### config.mk
export PLATFORM = ihp-sg13g2
export DESIGN_NAME = pipeline_hazard_ctrl
export DESIGN_NICKNAME = d
export VERILOG_FILES = /design/src/rtl/pipeline_hazard_ctrl.sv
export SDC_FILE = /design/constraint.sdc
export NUM_CORES = 1
export LEC_CHECK = 0
export BUFFER_PORTS_ARGS = -buffer_cell sg13g2_buf_2
export CORE_MARGIN = 18
export CORE_UTILIZATION = 59
export CTS_CLUSTER_DIAMETER = 100
export DETAILED_ROUTE_END_ITERATION = 6
export GPL_ROUTABILITY_DRIVEN = 0
export PLACE_DENSITY = 0.93
export SYNTH_ARGS = -nofsm -noshare
export SYNTH_HDL_FRONTEND = slang
export SYNTH_SLANG_ARGS = --single-unit
### constraint.sdc
create_clock -name clk -period 2.1 [get_ports clk]
set_clock_uncertainty 0.05 [all_clocks]
set_input_delay 0.21 -clock clk [delete_from_list [all_inputs] [get_ports clk]]
set_output_delay 0.21 -clock clk [all_outputs]
set_load 0.02 [all_outputs]
### src/rtl/pipeline_hazard_ctrl.sv
// Interlock controller for a 5-stage pipeline without forwarding: RAW stalls and multiplier holds.
// Latency: hazard/busy to stall/hold outputs is combinational (same cycle); scoreboard advances each edge.
// Backpressure: pc_en/id_en drop on a hazard or busy multiplier; EX gets a bubble on hazard, EX held and MEM bubbled while busy.
module pipeline_hazard_ctrl #(
    parameter int MUL_LAT   = 2,
    parameter int RF_BYPASS = 0,
    parameter int CNT_W     = 16
) (
    input  logic             clk,
    input  logic             rst,
    input  logic             id_valid,
    input  logic [4:0]       id_a_reg,
    input  logic [4:0]       id_b_reg,
    input  logic             id_uses_a,
    input  logic             id_uses_b,
    input  logic             id_wb_en,
    input  logic [4:0]       id_wb_reg,
    input  logic             id_is_mul,
    output logic             pc_en,
    output logic             id_en,
    output logic             ex_flush,
    output logic             ex_hold,
    output logic             mem_flush,
    output logic [CNT_W-1:0] stall_count
);

    // Scoreboard entries: index 0 = EX, 1 = MEM, 2 = WB
    logic [2:0]      sb_v;
    logic [2:0][4:0] sb_r;
    logic [3:0]      mul_cnt;
    logic [CNT_W-1:0] stall_cnt;

    logic match_a;
    logic match_b;
    logic hazard;
    logic busy;
    logic issue;
    logic stall;

    // Compare ID sources against in-flight destinations; WB is skipped when the RF forwards its write
    always_comb begin
        match_a = 1'b0;
        match_b = 1'b0;
        for (int i = 0; i < 3; i++) begin
            if ((i < 2) || (RF_BYPASS == 0)) begin
                if (sb_v[i] && (sb_r[i] == id_a_reg)) match_a = 1'b1;
                if (sb_v[i] && (sb_r[i] == id_b_reg)) match_b = 1'b1;
            end
        end
        if (id_a_reg == 5'd0) match_a = 1'b0;
        if (id_b_reg == 5'd0) match_b = 1'b0;
    end

    assign hazard = id_valid & ((id_uses_a & match_a) | (id_uses_b & match_b));
    assign busy   = (mul_cnt != 4'd0);
    assign issue  = id_valid & ~hazard & ~busy;
    assign stall  = hazard | busy;

    // Pipeline control outputs; reset forces the pipe frozen with bubbles in EX and MEM
    always_comb begin
        pc_en     = 1'b0;
        id_en     = 1'b0;
        ex_flush  = 1'b1;
        ex_hold   = 1'b0;
        mem_flush = 1'b1;
        if (rst) begin
            pc_en     = ~stall;
            id_en     = ~stall;
            ex_flush  = ~busy & ~issue;
            ex_hold   = busy;
            mem_flush = busy;
        end
    end

    // Scoreboard shift: while the multiplier is busy EX keeps its entry and MEM receives a bubble
    always_ff @(posedge clk or negedge rst) begin
        if (!rst) begin
            sb_v <= '0;
            sb_r <= '0;
        end else if (busy) begin
            sb_v[2] <= sb_v[1];
            sb_r[2] <= sb_r[1];
            sb_v[1] <= 1'b0;
            sb_r[1] <= 5'd0;
        end else begin
            sb_v[2] <= sb_v[1];
            sb_r[2] <= sb_r[1];
            sb_v[1] <= sb_v[0];
            sb_r[1] <= sb_r[0];
            if (issue) begin
                sb_v[0] <= id_wb_en & (id_wb_reg != 5'd0);
                sb_r[0] <= id_wb_reg;
            end else begin
                sb_v[0] <= 1'b0;
                sb_r[0] <= 5'd0;
            end
        end
    end

    // Multiplier hold counter: loaded on a multiply issue, counts down to release EX
    always_ff @(posedge clk or negedge rst) begin
        if (!rst) begin
            mul_cnt <= 4'd0;
        end else if (busy) begin
            mul_cnt <= mul_cnt - 4'd1;
        end else if (issue && id_is_mul && (MUL_LAT > 1)) begin
            mul_cnt <= 4'(MUL_LAT - 1);
        end
    end

    // Saturating count of cycles in which the PC did not advance
    always_ff @(posedge clk or negedge rst) begin
        if (!rst) begin
            stall_cnt <= '0;
        end else if (stall && (stall_cnt != {CNT_W{1'b1}})) begin
            stall_cnt <= stall_cnt + CNT_W'(1);
        end
    end

    assign stall_count = stall_cnt;

endmodule

### ihp-sg13g2_excerpts/config.mk
# From ihp-sg13g2/config.mk (excerpt)
# A value set with ?= is a default, which the design's own settings replace.
export DONT_USE_CELLS += \
sg13g2_lgcp_1 \
sg13g2_sighold \
sg13g2_slgcp_1 \
sg13g2_dfrbp_2
export MIN_ROUTING_LAYER    ?= Metal2
export MAX_ROUTING_LAYER    ?= Metal5
### ihp-sg13g2_excerpts/tech.lef
# From ihp-sg13g2/lef/sg13g2_tech.lef (excerpt)
LAYER Metal1
  TYPE ROUTING ;
  DIRECTION HORIZONTAL ;
  PITCH 0.42 ;
  WIDTH 0.16 ;
END Metal1
LAYER Metal2
  TYPE ROUTING ;
  DIRECTION VERTICAL ;
  PITCH 0.48 ;
  WIDTH 0.20 ;
END Metal2
LAYER Metal3
  TYPE ROUTING ;
  DIRECTION HORIZONTAL ;
  PITCH 0.42 ;
  WIDTH 0.20 ;
END Metal3
LAYER Metal4
  TYPE ROUTING ;
  DIRECTION VERTICAL ;
  PITCH 0.48 ;
  WIDTH 0.20 ;
END Metal4
LAYER Metal5
  TYPE ROUTING ;
  DIRECTION HORIZONTAL ;
  PITCH 0.42 ;
  WIDTH 0.20 ;
END Metal5
# From ihp-sg13g2/lef/sg13g2_stdcell.lef (excerpt)
SITE CoreSite
  CLASS CORE ;
  SIZE 0.48 BY 3.78 ;
END CoreSite
### ihp-sg13g2_excerpts/setRC.tcl
# From ihp-sg13g2/setRC.tcl (excerpt)
# kohm/um and pF/um, for estimates until the routed wires are extracted.
set_layer_rc -layer Metal2 -resistance 2.53519E-03 -capacitance 1.69121E-04
set_layer_rc -layer Metal3 -resistance 1.54329E-03 -capacitance 1.82832E-04
set_layer_rc -layer Metal4 -resistance 6.31424E-04 -capacitance 1.66454E-04
set_layer_rc -layer Metal5 -resistance 6.84051E-04 -capacitance 8.57431E-05
set_wire_rc -signal -resistance 2.07259E-03 -capacitance 1.73072E-04
set_wire_rc -clock -resistance 2.48603E-03 -capacitance 1.44812E-04
### ihp-sg13g2_excerpts/cells.lib
/* An excerpt, not the whole library; the values are those that the flow read. It holds, for a
   selection of cell families, the type with the most total area after synthesis (run 1). It also
   covers part of the worst setup path after layout (run 1). Delay tables are given for some arcs of
   that path, cut to the rows and columns near its slews and loads. Where several tables fit an
   arc's edges, the slowest sets its delay; tables that set no delay on this path are left out.
   Everything else is left out. */
/* ihp-sg13g2/lib/sg13g2_stdcell_typ_1p20V_25C.lib */
library (sg13g2_stdcell_typ_1p20V_25C) {
  delay_model : table_lookup;
  capacitive_load_unit (1,pf);
  leakage_power_unit : "1pW";
  time_unit : "1ns";
  voltage_unit : "1V";
  nom_temperature : 25;
  nom_voltage : 1.2;
  operating_conditions (sg13g2_stdcell_typ_1p20V_25C) {
    process : 1;
    temperature : 25;
    voltage : 1.2;
  }
  lu_table_template (TIMING_DELAY_7x7ds1) {
    variable_1 : input_net_transition;
    variable_2 : total_output_net_capacitance;
  }
  cell (sg13g2_a21o_1) {
    area : 12.7008;
    pin (X) {
      direction : "output";
      function : "((A1*A2)+B1)";
      timing () {
        related_pin : "A2";
        timing_sense : positive_unate;
        timing_type : combinational;
        when : "!B1";
        cell_rise (TIMING_DELAY_7x7ds1) {
          index_1 ("0.0966, 0.174");
          index_2 ("0.001, 0.0234");
          values ( \
            "0.117911, 0.188922", \
            "0.142171, 0.214277" \
          );
        }
      }
    }
    pin (A1) {
      direction : "input";
      capacitance : 0.00271758;
    }
    pin (A2) {
      direction : "input";
      capacitance : 0.00280734;
    }
    pin (B1) {
      direction : "input";
      capacitance : 0.00263163;
    }
  }
  cell (sg13g2_buf_2) {
    area : 9.072;
    pin (X) {
      direction : "output";
      function : "A";
      timing () {
        related_pin : "A";
        timing_sense : positive_unate;
        timing_type : combinational;
        cell_fall (TIMING_DELAY_7x7ds1) {
          index_1 ("0.0186, 0.0966");
          index_2 ("0.001, 0.0468");
          values ( \
            "0.0610477, 0.122568", \
            "0.0973287, 0.160149" \
          );
        }
      }
    }
    pin (A) {
      direction : "input";
      capacitance : 0.00261926;
    }
  }
  cell (sg13g2_dfrbpq_1) {
    area : 48.9888;
    cell_leakage_power : 510.516;
    pin (Q) {
      direction : "output";
      function : "IQ";
      timing () {
        related_pin : "CLK";
        timing_sense : non_unate;
        timing_type : rising_edge;
        cell_rise (TIMING_DELAY_7x7ds1) {
          index_1 ("0.0186, 0.0966");
          index_2 ("0.001, 0.0234, 0.039");
          values ( \
            "0.156312, 0.221556, 0.264872", \
            "0.193883, 0.259702, 0.303134" \
          );
        }
      }
    }
    pin (CLK) {
      direction : "input";
      capacitance : 0.00276968;
    }
    pin (D) {
      direction : "input";
      capacitance : 0.00141962;
    }
    pin (RESET_B) {
      direction : "input";
      capacitance : 0.00508666;
    }
    ff (IQ,IQN) {
      clear : "RESET_B'";
      clocked_on : "CLK";
      next_state : "D";
    }
  }
  cell (sg13g2_nand2_1) {
    area : 7.2576;
    cell_leakage_power : 81.2456;
    pin (Y) {
      direction : "output";
      function : "!(A*B)";
      timing () {
        related_pin : "B";
        timing_sense : negative_unate;
        timing_type : combinational;
        cell_fall (TIMING_DELAY_7x7ds1) {
          index_1 ("0.0186, 0.0966");
          index_2 ("0.001, 0.0234");
          values ( \
            "0.0350609, 0.128175", \
            "0.0596944, 0.16506" \
          );
        }
      }
    }
    pin (A) {
      direction : "input";
      capacitance : 0.00288593;
    }
    pin (B) {
      direction : "input";
      capacitance : 0.00297812;
    }
  }
  cell (sg13g2_nor4_1) {
    area : 10.8864;
    pin (Y) {
      direction : "output";
      function : "!(A+B+C+D)";
      timing () {
        related_pin : "A";
        timing_sense : negative_unate;
        timing_type : combinational;
        cell_fall (TIMING_DELAY_7x7ds1) {
          index_1 ("0.0966, 0.174");
          index_2 ("0.001, 0.0234");
          values ( \
            "0.0639679, 0.132061", \
            "0.0853392, 0.169681" \
          );
        }
      }
    }
    pin (A) {
      direction : "input";
      capacitance : 0.00298675;
    }
    pin (B) {
      direction : "input";
      capacitance : 0.003003;
    }
    pin (C) {
      direction : "input";
      capacitance : 0.00297233;
    }
    pin (D) {
      direction : "input";
      capacitance : 0.00283259;
    }
  }
  cell (sg13g2_xor2_1) {
    area : 14.5152;
    cell_leakage_power : 184.817;
    pin (X) {
      direction : "output";
      function : "(A^B)";
      timing () {
        related_pin : "A";
        timing_sense : positive_unate;
        timing_type : combinational;
        when : "!B";
        cell_rise (TIMING_DELAY_7x7ds1) {
          index_1 ("0.0966, 0.174");
          index_2 ("0.001, 0.0234");
          values ( \
            "0.108702, 0.241829", \
            "0.133612, 0.266107" \
          );
        }
      }
    }
    pin (A) {
      direction : "input";
      capacitance : 0.00574527;
    }
    pin (B) {
      direction : "input";
      capacitance : 0.00513561;
    }
  }
}
======== The excerpt's cells in the synthesized netlist (run 1) ========
cells by type
  library cell      count  total area (µm²)
  dfrbpq_1          38     1861.6
  xor2_1            31     450.0
  nand2_1           16     116.1
  nor4_1            10     108.9
  a21o_1            3      38.1
  buf_2             1      9.1
  other types (20)  96     983.3
  all cells         195    3567.0

======== Cell delays on the worst setup path of the routed design (run 1) ========
Loads are pin plus wire capacitance. Wire resistance can move a delay away from a plain table lookup.
start of the path
  path kind ............................... register to output
  clock arrival at the launching flip-flop .. 0.2178 ns
arcs
  library cell  arc     transitions  wire delay to the input (ns)  slew at the input (ns)  output load (pF)  cell delay (ns)
  dfrbpq_1      CLK->Q  rise->rise   0.0000                        0.0389                  0.0260            0.2384
  xor2_1        A->X    rise->rise   0.0005                        0.1112                  0.0098            0.1655
  nor4_1        A->Y    rise->fall   0.0002                        0.1094                  0.0041            0.0774
  a22oi_1       B1->Y   fall->rise   0.0000                        0.0500                  0.0110            0.1292
  a21o_1        A2->X   rise->rise   0.0002                        0.1285                  0.0085            0.1518
  nand3_1       C->Y    rise->fall   0.0001                        0.0490                  0.0340            0.2678
  nand2_1       B->Y    fall->rise   0.0003                        0.2934                  0.0035            0.0945
  nand2_1       B->Y    rise->fall   0.0000                        0.0732                  0.0046            0.0684
  buf_2         A->X    fall->fall   0.0000                        0.0650                  0.0240            0.1137
end of the path
  arrival ................................. 1.5261 ns
  data required time ...................... 1.8400 ns
  slack ................................... 0.3139 ns

==> impl_metrics.json, run 1 <==
{
  "drv_slew": 0,
  "critPathMaxFanout": 7,
  "hp-class": "input pin to register",
  "stdcell_count": 255,
  "dp_hpwl_um": 4990,
  "setup_violations": 0,
  "required_ns": 1.84,
  "drt-total-wl_um": 6260,
  "tap_cells": 0,
  "nNetsFinal": 277,
  "rsz0062_at_grt": "false",
  "tightest_slew_ns": 0.293,
  "ctsRootBufferMaster": "buf_4",
  "holdBufCountCts": 0,
  "area_growth_pct": 15.8,
  "antenna_found_initial": 0,
  "max_freq_ghz": 0.560,
  "start_util": 0.611,
  "cp_num_buf_inv": 1,
  "drtPass1Iterations": 4,
  "cts_setup_buffers": 0,
  "seqPwrFrac": 0.603,
  "core_um2": 5840,
  "remaining_drc_errors": 0,
  "cts_sinks": 38,
  "hold_path.startpoint": "id_wb_en",
  "power.switching_uw": 631,
  "p_sw_frac": 0.268,
  "start_kind": "register",
  "clk_path_buf_depth": 2,
  "die_y_um": 114,
  "crit_type": "register to primary output",
  "ys_seq_area_frac": 0.522,
  "crit_chain": "xor2_1, nor4_1, a22oi_1, a21o_1, nand3_1, nand2_1, nand2_1, buf_2",
  "clkSlewWorstSetupHoldPaths_ns": 0.04,
  "p_comb_frac": 0.262,
  "maxCapViolations": 0,
  "syn_area_um2": 3570,
  "fill_cells": 264,
  "syn_inst": 195,
  "crit_top_cell": "nand2_1",
  "rr_startpoint": "sb_r[2]$_DFFE_PN0N_",
  "pre_cts_ws_ns": 0.381,
  "min_period_ns": 1.79,
  "ant_nets": 0,
  "cts.htree.levels": 3,
  "grt_pass1_vias": 1610,
  "syn_avg_cell_area_um2": 18.3,
  "r2r-end": "stall_count[14]$_DFFE_PN0P_",
  "row_count": 20,
  "port_buffers": 42,
  "reg2reg_depth": 8,
  "drt_iter0_markers": 89,
  "final.setup.tns_ns": 0,
  "syn-num-nets": 217,
  "cts_resized": 0,
  "grt_max_degree": 9,
  "slowest_stage": "nand3_1",
  "diodes": 0,
  "grt_pass1_wl_um": 10200,
  "status": "complete, no violations",
  "fin_area_um2": 4130,
  "cellLeakagePower_nw": 133,
  "worstSetupEndpointType": "primary output",
  "tritoncts": "done",
  "clk_latency_ns": 0.22,
  "vias_per_cell": 6.06,
  "grtUsageTotal": 0.0729,
  "num_vias": 1545,
  "synth-seq-cells": 38,
  "intPower_mw": 1.72,
  "ir_worst_vdd_uv": 4910,
  "min_period_over_period": 0.851,
  "die_w_um": 114,
  "finalWorstSetupSlack_ns": 0.314,
  "synth_warnings": 1,
  "relSlewSlack": 0.883,
  "holdPathStages": 3,
  "ys.flop_type": "dfrbpq_1",
  "hold_end": "sb_v[0]$_DFFE_PN0N_",
  "io_pins": 43,
  "fp.dieArea_um2": 12900,
  "drive_above_1_share": 0.216,
  "overflow": 0,
  "power.share.clock": 0.135,
  "slowest_delay_ns": 0.27,
  "rrSetupSlack_ns": 0.45,
  "dp.cells": 244,
  "holdWs_ns": 0.106,
  "power_density_nw_per_um2": 570,
  "synth_cell_types": 26,
  "wl_per_cell_um": 24.6,
  "finalHoldViolCount": 0,
  "cts_made_buffers": 9,
  "placed_area_um2": 3990,
  "critical-path-top-delay-family": "simple AND/OR/NAND/NOR gates",
  "fanout_violations": 0,
  "arrival_ns": 1.53
}
-- per-stage QoR --
step / total power [mW] / util
after global routing: 2.49 / 0.707
after floorplan: 1.83 / -
after global placement: 2.03 / 0.683
after CTS: 2.37 / 0.707
after detailed placement: 2.05 / 0.683
final: 2.36 / 0.707
-- cell type report --
| cell class | count | area [um^2] | area share |
|---|---|---|---|
| clock buffer | 9 | 131 | 0.0316 |
| clock inverter | 2 | 10.9 | 0.00264 |
| inverter | 10 | 54.4 | 0.0132 |
| multi-input combinational | 142 | 1610 | 0.389 |
| sequential | 38 | 1860 | 0.451 |
| timing repair buffer | 54 | 468 | 0.113 |
-- layer usage --
metal   share of wire  vias up  GRT usage  routed length [um]
Metal5              0        -          0                   0
Metal4          0.021        0          0                 130
Metal3           0.42       31      0.110                2650
Metal2           0.56      703      0.191                3490
Metal1              -      811          -                   -
-- power groups by stage --
| stage | sequential [mW] | clock (mW) | combinational, mW |
|---|---|---|---|
| after global routing | 1.44 | 0.360 | 0.684 |
| after detailed placement | 1.43 | 0 | 0.616 |
| after global placement | 1.43 | 0 | 0.597 |
| after floorplan | 1.44 | 0 | 0.386 |
| final | 1.42 | 0.318 | 0.617 |
| after CTS | 1.42 | 0.326 | 0.619 |
-- worst min-delay path, stage by stage --
cell and delay, ns:
buf_2 0.06, nand3_1 0.04, o21ai_1 0.05
-- worst max-delay path by stage --
stage | from | endpoint | slack [ns] | depth (start not counted)
2_1_floorplan | mul_cnt[0]$_DFFE_PN0P_ | pc_en | 0.58 | 5
3_3_place_gp | id_b_reg[3] | stall_count[14]$_DFFE_PN0P_ | 0.45 | 9
3_5_place_dp | id_a_reg[2] | stall_count[14]$_DFFE_PN0P_ | 0.38 | 9
4_1_cts | sb_r[2]$_DFFE_PN0N_ | ex_flush | 0.31 | 8
5_1_grt | sb_r[2]$_DFFE_PN0N_ | ex_flush | 0.17 | 8
6_report | sb_r[2]$_DFFE_PN0N_ | ex_flush | 0.31 | 8
-- cells by family (layout without fill, tap and decap cells) --
kind of cell,count (synthesis),count (layout),synth area share
AOI/OAI and AO/OA,18,18,0.0498
DFF,38,38,0.522
buffers and inverters,15,75,0.0280
xor gates and xnor gates,43,43,0.175
muxes,2,2,0.0102
and+or+nand+nor,79,79,0.215
-- flip-flops by register name, summed over array words and instances (netlist names) --
name         flops
mul_cnt          4
sb_r            15
sb_v             3
stall_count     16
-- cell usage after synthesis, drive strengths merged (4+ instances only) --
| library cell | number | area share |
|---|---|---|
| dfrbpq | 38 | 0.52 |
| xor2 | 31 | 0.13 |
| nand2 | 16 | 0.033 |
| nor3 | 13 | 0.041 |
| xnor2 | 12 | 0.049 |
| and2 | 11 | 0.028 |
| inv | 10 | 0.015 |
| nor4 | 10 | 0.031 |
| o21ai | 9 | 0.023 |
| buf | 5 | 0.013 |
| nand3 | 5 | 0.013 |
| a21oi | 4 | 0.010 |
| nand4 | 4 | 0.012 |
| nor2b | 4 | 0.010 |
| or2 | 4 | 0.010 |
| or4 | 4 | 0.016 |
-- placed cells by master (no fill, tap or decap), types with 4 or more instances in the layout --
cell type and count:
nand2_1 16, nand4_1 4, xnor2_1 12, xor2_1 31, nor4_1 10, inv_1 12
or2_1 4, and2_1 11, a21oi_1 4, buf_1 12, nor3_2 4, nor2b_1 4
nand3_1 5, or4_1 4, nor3_1 9, dfrbpq_1 38, buf_2 42, o21ai_1 9
buf_4 9
(Power assumes the default switching activity.)
==> run 2, diff against run 1 <==
--- a/config.mk
+++ b/config.mk
@@ -6,12 +6,15 @@
 export NUM_CORES = 1
 export LEC_CHECK = 0
 export BUFFER_PORTS_ARGS = -buffer_cell sg13g2_buf_2
+export CAP_MARGIN = 20
+export CELL_PAD_IN_SITES_DETAIL_PLACEMENT = 0
+export CELL_PAD_IN_SITES_GLOBAL_PLACEMENT = 1
 export CORE_MARGIN = 18
-export CORE_UTILIZATION = 59
+export CORE_UTILIZATION = 48
 export CTS_CLUSTER_DIAMETER = 100
 export DETAILED_ROUTE_END_ITERATION = 6
 export GPL_ROUTABILITY_DRIVEN = 0
-export PLACE_DENSITY = 0.93
+export PLACE_DENSITY = 0.94
 export SYNTH_ARGS = -nofsm -noshare
 export SYNTH_HDL_FRONTEND = slang
 export SYNTH_SLANG_ARGS = --single-unit
==> run 2 against run 1 <==
Against the previous run: critical endpoint is now stall_count[2]$_DFFE_PN0P_; maximum frequency rose by 11%; critical path type is now register to register; final cell count grew 0.39%; sequential cell count did not move; via count fell by 5.5%; non-clock buffer count rose by 1; sequential power about the same.
==> impl_metrics.json, run 2 (synthesis results as in run 1) <==
{
  "row_count": 22,
  "grt_pass1_wl_um": 9890,
  "intPower_mw": 1.72,
  "arrival_ns": 1.65,
  "finish.utilization": 0.579,
  "tap_cells": 0,
  "drt_iter0_markers": 73,
  "status": "complete, no violations",
  "power.switching_uw": 626,
  "drtPass1Iterations": 4,
  "start_kind": "register",
  "grtUsageTotal": 0.0602,
  "pre_cts_ws_ns": 0.395,
  "die_w_um": 122,
  "drive_above_1_share": 0.215,
  "vias_per_cell": 5.70,
  "diodes": 0,
  "clk_latency_ns": 0.22,
  "critPathMaxFanout": 8,
  "required_ns": 2.14,
  "cts_setup_buffers": 0,
  "relSlewSlack": 0.904,
  "final_cell_mix": "buf_2 (42), dfrbpq_1 (38), xor2_1 (31)",
  "hp-class": "input pin to register",
  "ir_worst_vdd_uv": 4590,
  "worstSetupEndpointType": "register",
  "rsz0062_at_grt": "false",
  "overflow": 0,
  "dr_wl_metal3_um": 2620,
  "fanout_violations": 0,
  "maxCapViolations": 0,
  "cts_resized": 0,
  "wl_per_cell_um": 23.9,
  "power_density_nw_per_um2": 568,
  "register_area_um2": 1860,
  "multi_input_area_um2": 1610,
  "crit_type": "register to register",
  "finalHoldViolCount": 0,
  "ant_nets": 0,
  "remaining_drc_errors": 0,
  "final.setup.tns_ns": 0,
  "num_vias": 1460,
  "max_freq_ghz": 0.622,
  "dr_wl_metal4_um": 63,
  "clkSlewWorstSetupHoldPaths_ns": 0.04,
  "min_period_ns": 1.61,
  "clk_path_buf_depth": 2,
  "cts_sinks": 38,
  "setup_violations": 0,
  "core_um2": 7150,
  "min_period_over_period": 0.766,
  "fill_cells": 396,
  "cellLeakagePower_nw": 206,
  "holdBufCountCts": 0,
  "cts_made_buffers": 9,
  "grt_max_degree": 9,
  "cts.htree.levels": 3,
  "drv_slew": 0,
  "final_common_cell": "buf_2",
  "fp.dieArea_um2": 14900,
  "finalPower_mw": 2.35,
  "start_util": 0.499,
  "p_comb_frac": 0.260,
  "nNetsFinal": 278,
  "drt-total-wl_um": 6110,
  "die_y_um": 122,
  "grt_pass1_vias": 1595,
  "port_buffers": 42,
  "io_pins": 43,
  "area_growth_pct": 16.0,
  "antenna_found_initial": 0,
  "ctsRootBufferMaster": "buf_4",
  "seqPwrFrac": 0.607,
  "p_sw_frac": 0.266,
  "largest_reg_flops": 16,
  "wl_metal2_um": 3430,
  "tritoncts": "done",
  "tightest_slew_ns": 0.242,
  "power.share.clock": 0.133,
  "finalWorstSetupSlack_ns": 0.492,
  "dp_hpwl_um": 5060
}
[run 2: cell count changes in the layout (fill, tap and decap cells not counted)]
cell	change
buf_1	+1
[run 2: per-stage QoR]
stage	hold slack (ns)	cell area (um^2)	std cells
floorplan	0.152	3570	195
global placement	0.168	4000	245
detailed placement	0.166	4000	245
CTS	0.106	4140	256
global route	0.108	4140	256
finish	0.109	4140	256
[run 2: final timing paths]
check                              startpoint                     endpoint  slack (ns)  depth (start not counted)
max                        sb_r[12]$_DFF_PN0_   stall_count[2]$_DFFE_PN0P_        0.49                          9
min                                  id_wb_en          sb_v[0]$_DFFE_PN0N_        0.11                          3
max reg2reg                sb_r[12]$_DFF_PN0_   stall_count[2]$_DFFE_PN0P_        0.49                          9
min reg2reg                 sb_v[1]$_DFF_PN0_            sb_v[2]$_DFF_PN0_        0.18                          0
max in group asynchronous                 rst  stall_count[15]$_DFFE_PN0P_        1.20                          4
min in group asynchronous                 rst   stall_count[2]$_DFFE_PN0P_        0.31                          2
[run 2: area by class of cell]
cell class              count  share of cell area
flip-flops and latches     38               0.450
clock buffers               9              0.0316
multi-input cells         142               0.388
repair buffers             55               0.115
inverters                  10              0.0132
clock inverters             2             0.00263
[run 2: power by group through the flow]
stage          registers, mW  logic, mW  clock network (mW)
4_1_cts                 1.43      0.616               0.319
5_1_grt                 1.45      0.676               0.350
3_3_place_gp            1.44      0.604                   0
3_5_place_dp            1.44      0.615                   0
6_report                1.43      0.611               0.313
2_1_floorplan           1.44      0.386                   0
[run 2: metal layers]
metal / part of all wire / track usage
Metal5: 0 / 0
Metal2: 0.56 / 0.155
Metal3: 0.43 / 0.0931
Metal4: 0.010 / 0.000320
[run 2: worst max-delay path, stage by stage (launching register included)]
cell,delay (ns)
dfrbpq_1,0.21
xor2_1,0.11
nor4_1,0.16
nand3_1,0.16
a21oi_1,0.15
nor3_2,0.11
buf_1,0.16
buf_1,0.12
nor3_1,0.13
xnor2_1,0.11
==> run 3, diff against run 2 <==
--- a/config.mk
+++ b/config.mk
@@ -10,11 +10,11 @@
 export CELL_PAD_IN_SITES_DETAIL_PLACEMENT = 0
 export CELL_PAD_IN_SITES_GLOBAL_PLACEMENT = 1
 export CORE_MARGIN = 18
-export CORE_UTILIZATION = 48
+export CORE_UTILIZATION = 40
 export CTS_CLUSTER_DIAMETER = 100
 export DETAILED_ROUTE_END_ITERATION = 6
 export GPL_ROUTABILITY_DRIVEN = 0
-export PLACE_DENSITY = 0.94
+export PLACE_DENSITY = 0.84
 export SYNTH_ARGS = -nofsm -noshare
 export SYNTH_HDL_FRONTEND = slang
 export SYNTH_SLANG_ARGS = --single-unit
==> constraint.sdc (replaced) <==
create_clock -name clk -period 1.35 [get_ports clk]
set_clock_uncertainty 0.05 [all_clocks]
set_input_delay 0.135 -clock clk [delete_from_list [all_inputs] [get_ports clk]]
set_output_delay 0.135 -clock clk [all_outputs]
set_load 0.02 [all_outputs]
==> run 3 against run 2 <==
Against the previous run: final cell count rose by 24%; sequential power rose by 54%; combinational power rose by 130%; routed wire length rose by 20%; critical endpoint is now ex_flush; worst hold slack got worse by 0.073 ns; final area rose by 19%; utilization fell by 0.078 points; the run now ends with setup timing unresolved; via count rose by 17%.
==> impl_metrics.json, run 3 (synthesis results as in run 1) <==
{
  "maxCapViolations": 0,
  "grtUsageTotal": 0.0623,
  "tap_cells": 0,
  "status": "finished with violations",
  "drt_iter0_markers": 80,
  "min_period_ns": 1.53,
  "drv_slew": 0,
  "power_density_nw_per_um2": 844,
  "required_ns": 1.16,
  "reg2reg_depth": 12,
  "clk_latency_ns": 0.23,
  "rsz0062_at_grt": "true",
  "ctsRootBufferMaster": "buf_4",
  "fanout_violations": 0,
  "vias_per_cell": 5.40,
  "dr_wl_metal3_um": 3040,
  "rrSetupSlack_ns": -0.10,
  "failed_checks": "setup timing",
  "wl_per_cell_um": 23.1,
  "largest_reg_flops": 16,
  "hp-class": "input pin to register",
  "grt_pass1_vias": 1855,
  "dp_hpwl_um": 5570,
  "stdcell_count": 317,
  "relSlewSlack": 0.916,
  "drtPass1Iterations": 4,
  "die_w_um": 130,
  "setup_violations": 19,
  "p_sw_frac": 0.275,
  "p_comb_frac": 0.340,
  "holdPathStages": 3,
  "grt_pass1_wl_um": 11800,
  "drive_above_1_share": 0.341,
  "port_buffers": 42,
  "remaining_drc_errors": 0,
  "num_vias": 1713,
  "cts_made_buffers": 9,
  "power.switching_mw": 1.14,
  "seqPwrFrac": 0.529,
  "final_cell_mix": "buf_1 (58), buf_2 (50), xor2_1 (31)",
  "finish.utilization": 0.578,
  "power.share.clock": 0.130,
  "hold_path.startpoint": "id_wb_reg[3]",
  "tightest_slew_ns": 0.210,
  "cts.htree.levels": 3,
  "wl_metal2_um": 4120,
  "min_period_over_period": 1.14,
  "tritoncts": "done",
  "intPower_mw": 3.02,
  "rr_startpoint": "sb_r[4]$_DFFE_PN0N_",
  "max_freq_ghz": 0.652,
  "nNetsFinal": 335,
  "clk_path_buf_depth": 2,
  "cp-startpoint": "sb_r[8]$_DFF_PN0_",
  "ant_nets": 0,
  "critPathMaxFanout": 3,
  "cellLeakagePower_nw": 254,
  "worstSetupEndpointType": "primary output",
  "ir_worst_vdd_uv": 18600,
  "final_common_cell": "buf_1",
  "finalHoldViolCount": 0,
  "dp.cells": 283,
  "cts_sinks": 38,
  "core_um2": 8530,
  "crit_chain": "xor2_1, nor4_2, nand3_1, buf_1, a21o_1, nand3_1, nand2_1, nand2_1, buf_2",
  "arrival_ns": 1.35,
  "area_growth_pct": 38.4,
  "die_y_um": 130,
  "grt_max_degree": 9,
  "row_count": 24,
  "io_pins": 43,
  "final.setup.tns_ns": -1.65,
  "crit_type": "register to primary output",
  "dr_wl_metal4_um": 150,
  "finalWorstSetupSlack_ns": -0.183,
  "fp.dieArea_um2": 17000,
  "slowest_delay_ns": 0.20,
  "antenna_found_initial": 0,
  "drt-total-wl_um": 7320,
  "start_kind": "register",
  "diodes": 0,
  "hold_end": "sb_r[3]$_DFFE_PN0N_",
  "clkSlewWorstSetupHoldPaths_ns": 0.04,
  "start_util": 0.418,
  "overflow": 0,
  "r2r-end": "stall_count[1]$_DFFE_PN0P_",
  "slowest_stage": "dfrbpq_2"
}
==> run 3: cell types whose count changed in the layout (fill, tap and decap cells not counted), sizes merged <==
cell | before | now
buf | 64 | 125
==> run 3: worst max-delay path: cells and delay by family (launching register included) <==
family | cells | cell delay (ns)
buf+inv | 2 | 0.20
simple gates | 5 | 0.48
compound gates | 1 | 0.12
xor+xnor | 1 | 0.11
flops | 1 | 0.20
==> run 3: metrics by stage <==
| step | power, mW | hold WS [ns] | setup WS (ns) | cell area [um^2] |
|---|---|---|---|---|
| 6_report | 4.17 | 0.0361 | -0.183 | 4940 |
| 2_1_floorplan | 2.86 | 0.152 | -0.0690 | 3580 |
| 5_1_grt | 4.40 | 0.0113 | -0.285 | 4940 |
| 3_3_place_gp | 3.35 | 0.177 | -0.138 | 4330 |
| 3_5_place_dp | 3.37 | 0.177 | -0.124 | 4330 |
| 4_1_cts | 4.08 | 0.0198 | -0.136 | 4790 |
==> run 3: worst max-delay path by stage <==
stage,endpoint,slack [ns]
2_1_floorplan,stall_count[13]$_DFFE_PN0P_,-0.07
3_3_place_gp,stall_count[3]$_DFFE_PN0P_,-0.14
3_5_place_dp,stall_count[1]$_DFFE_PN0P_,-0.12
4_1_cts,ex_flush,-0.14
5_1_grt,ex_flush,-0.29
6_report,ex_flush,-0.18
==> run 3: metal layers <==
layer / part of all wire / global-route usage / vias up
Metal5: 0 / 0 / -
Metal4: 0.021 / 0 / 0
Metal3: 0.42 / 0.0914 / 19
Metal2: 0.56 / 0.168 / 755
Metal1: - / - / 939
==> run 3: power groups by stage <==
stage               Combinational [mW]  Sequential [mW]  Clock (mW)
finish                            1.42             2.20       0.543
global route                      1.55             2.23       0.610
CTS                               1.32             2.20       0.557
detailed placement                1.17             2.20           0
global placement                  1.15             2.20           0
floorplan                        0.604             2.25           0
==> run 3: layout make-up <==
type	instances	area, um^2
flip-flops and latches	38	1890
fillers	463	3600
inverters	10	54.4
repair buffers	112	1030
clock buffers	13	160
multi-input cells	142	1790
clock inverters	2	10.9
==> run 3: repair_timing <==
| item | in CTS | in global routing |
|---|---|---|
| setup buffers | 16 | 4 |
| gates resized for setup | 28 | 20 |
| endpoints found under the setup margin | 20 | 27 |
| pin swaps | 20 | 43 |
| hold buffers | 0 | 0 |
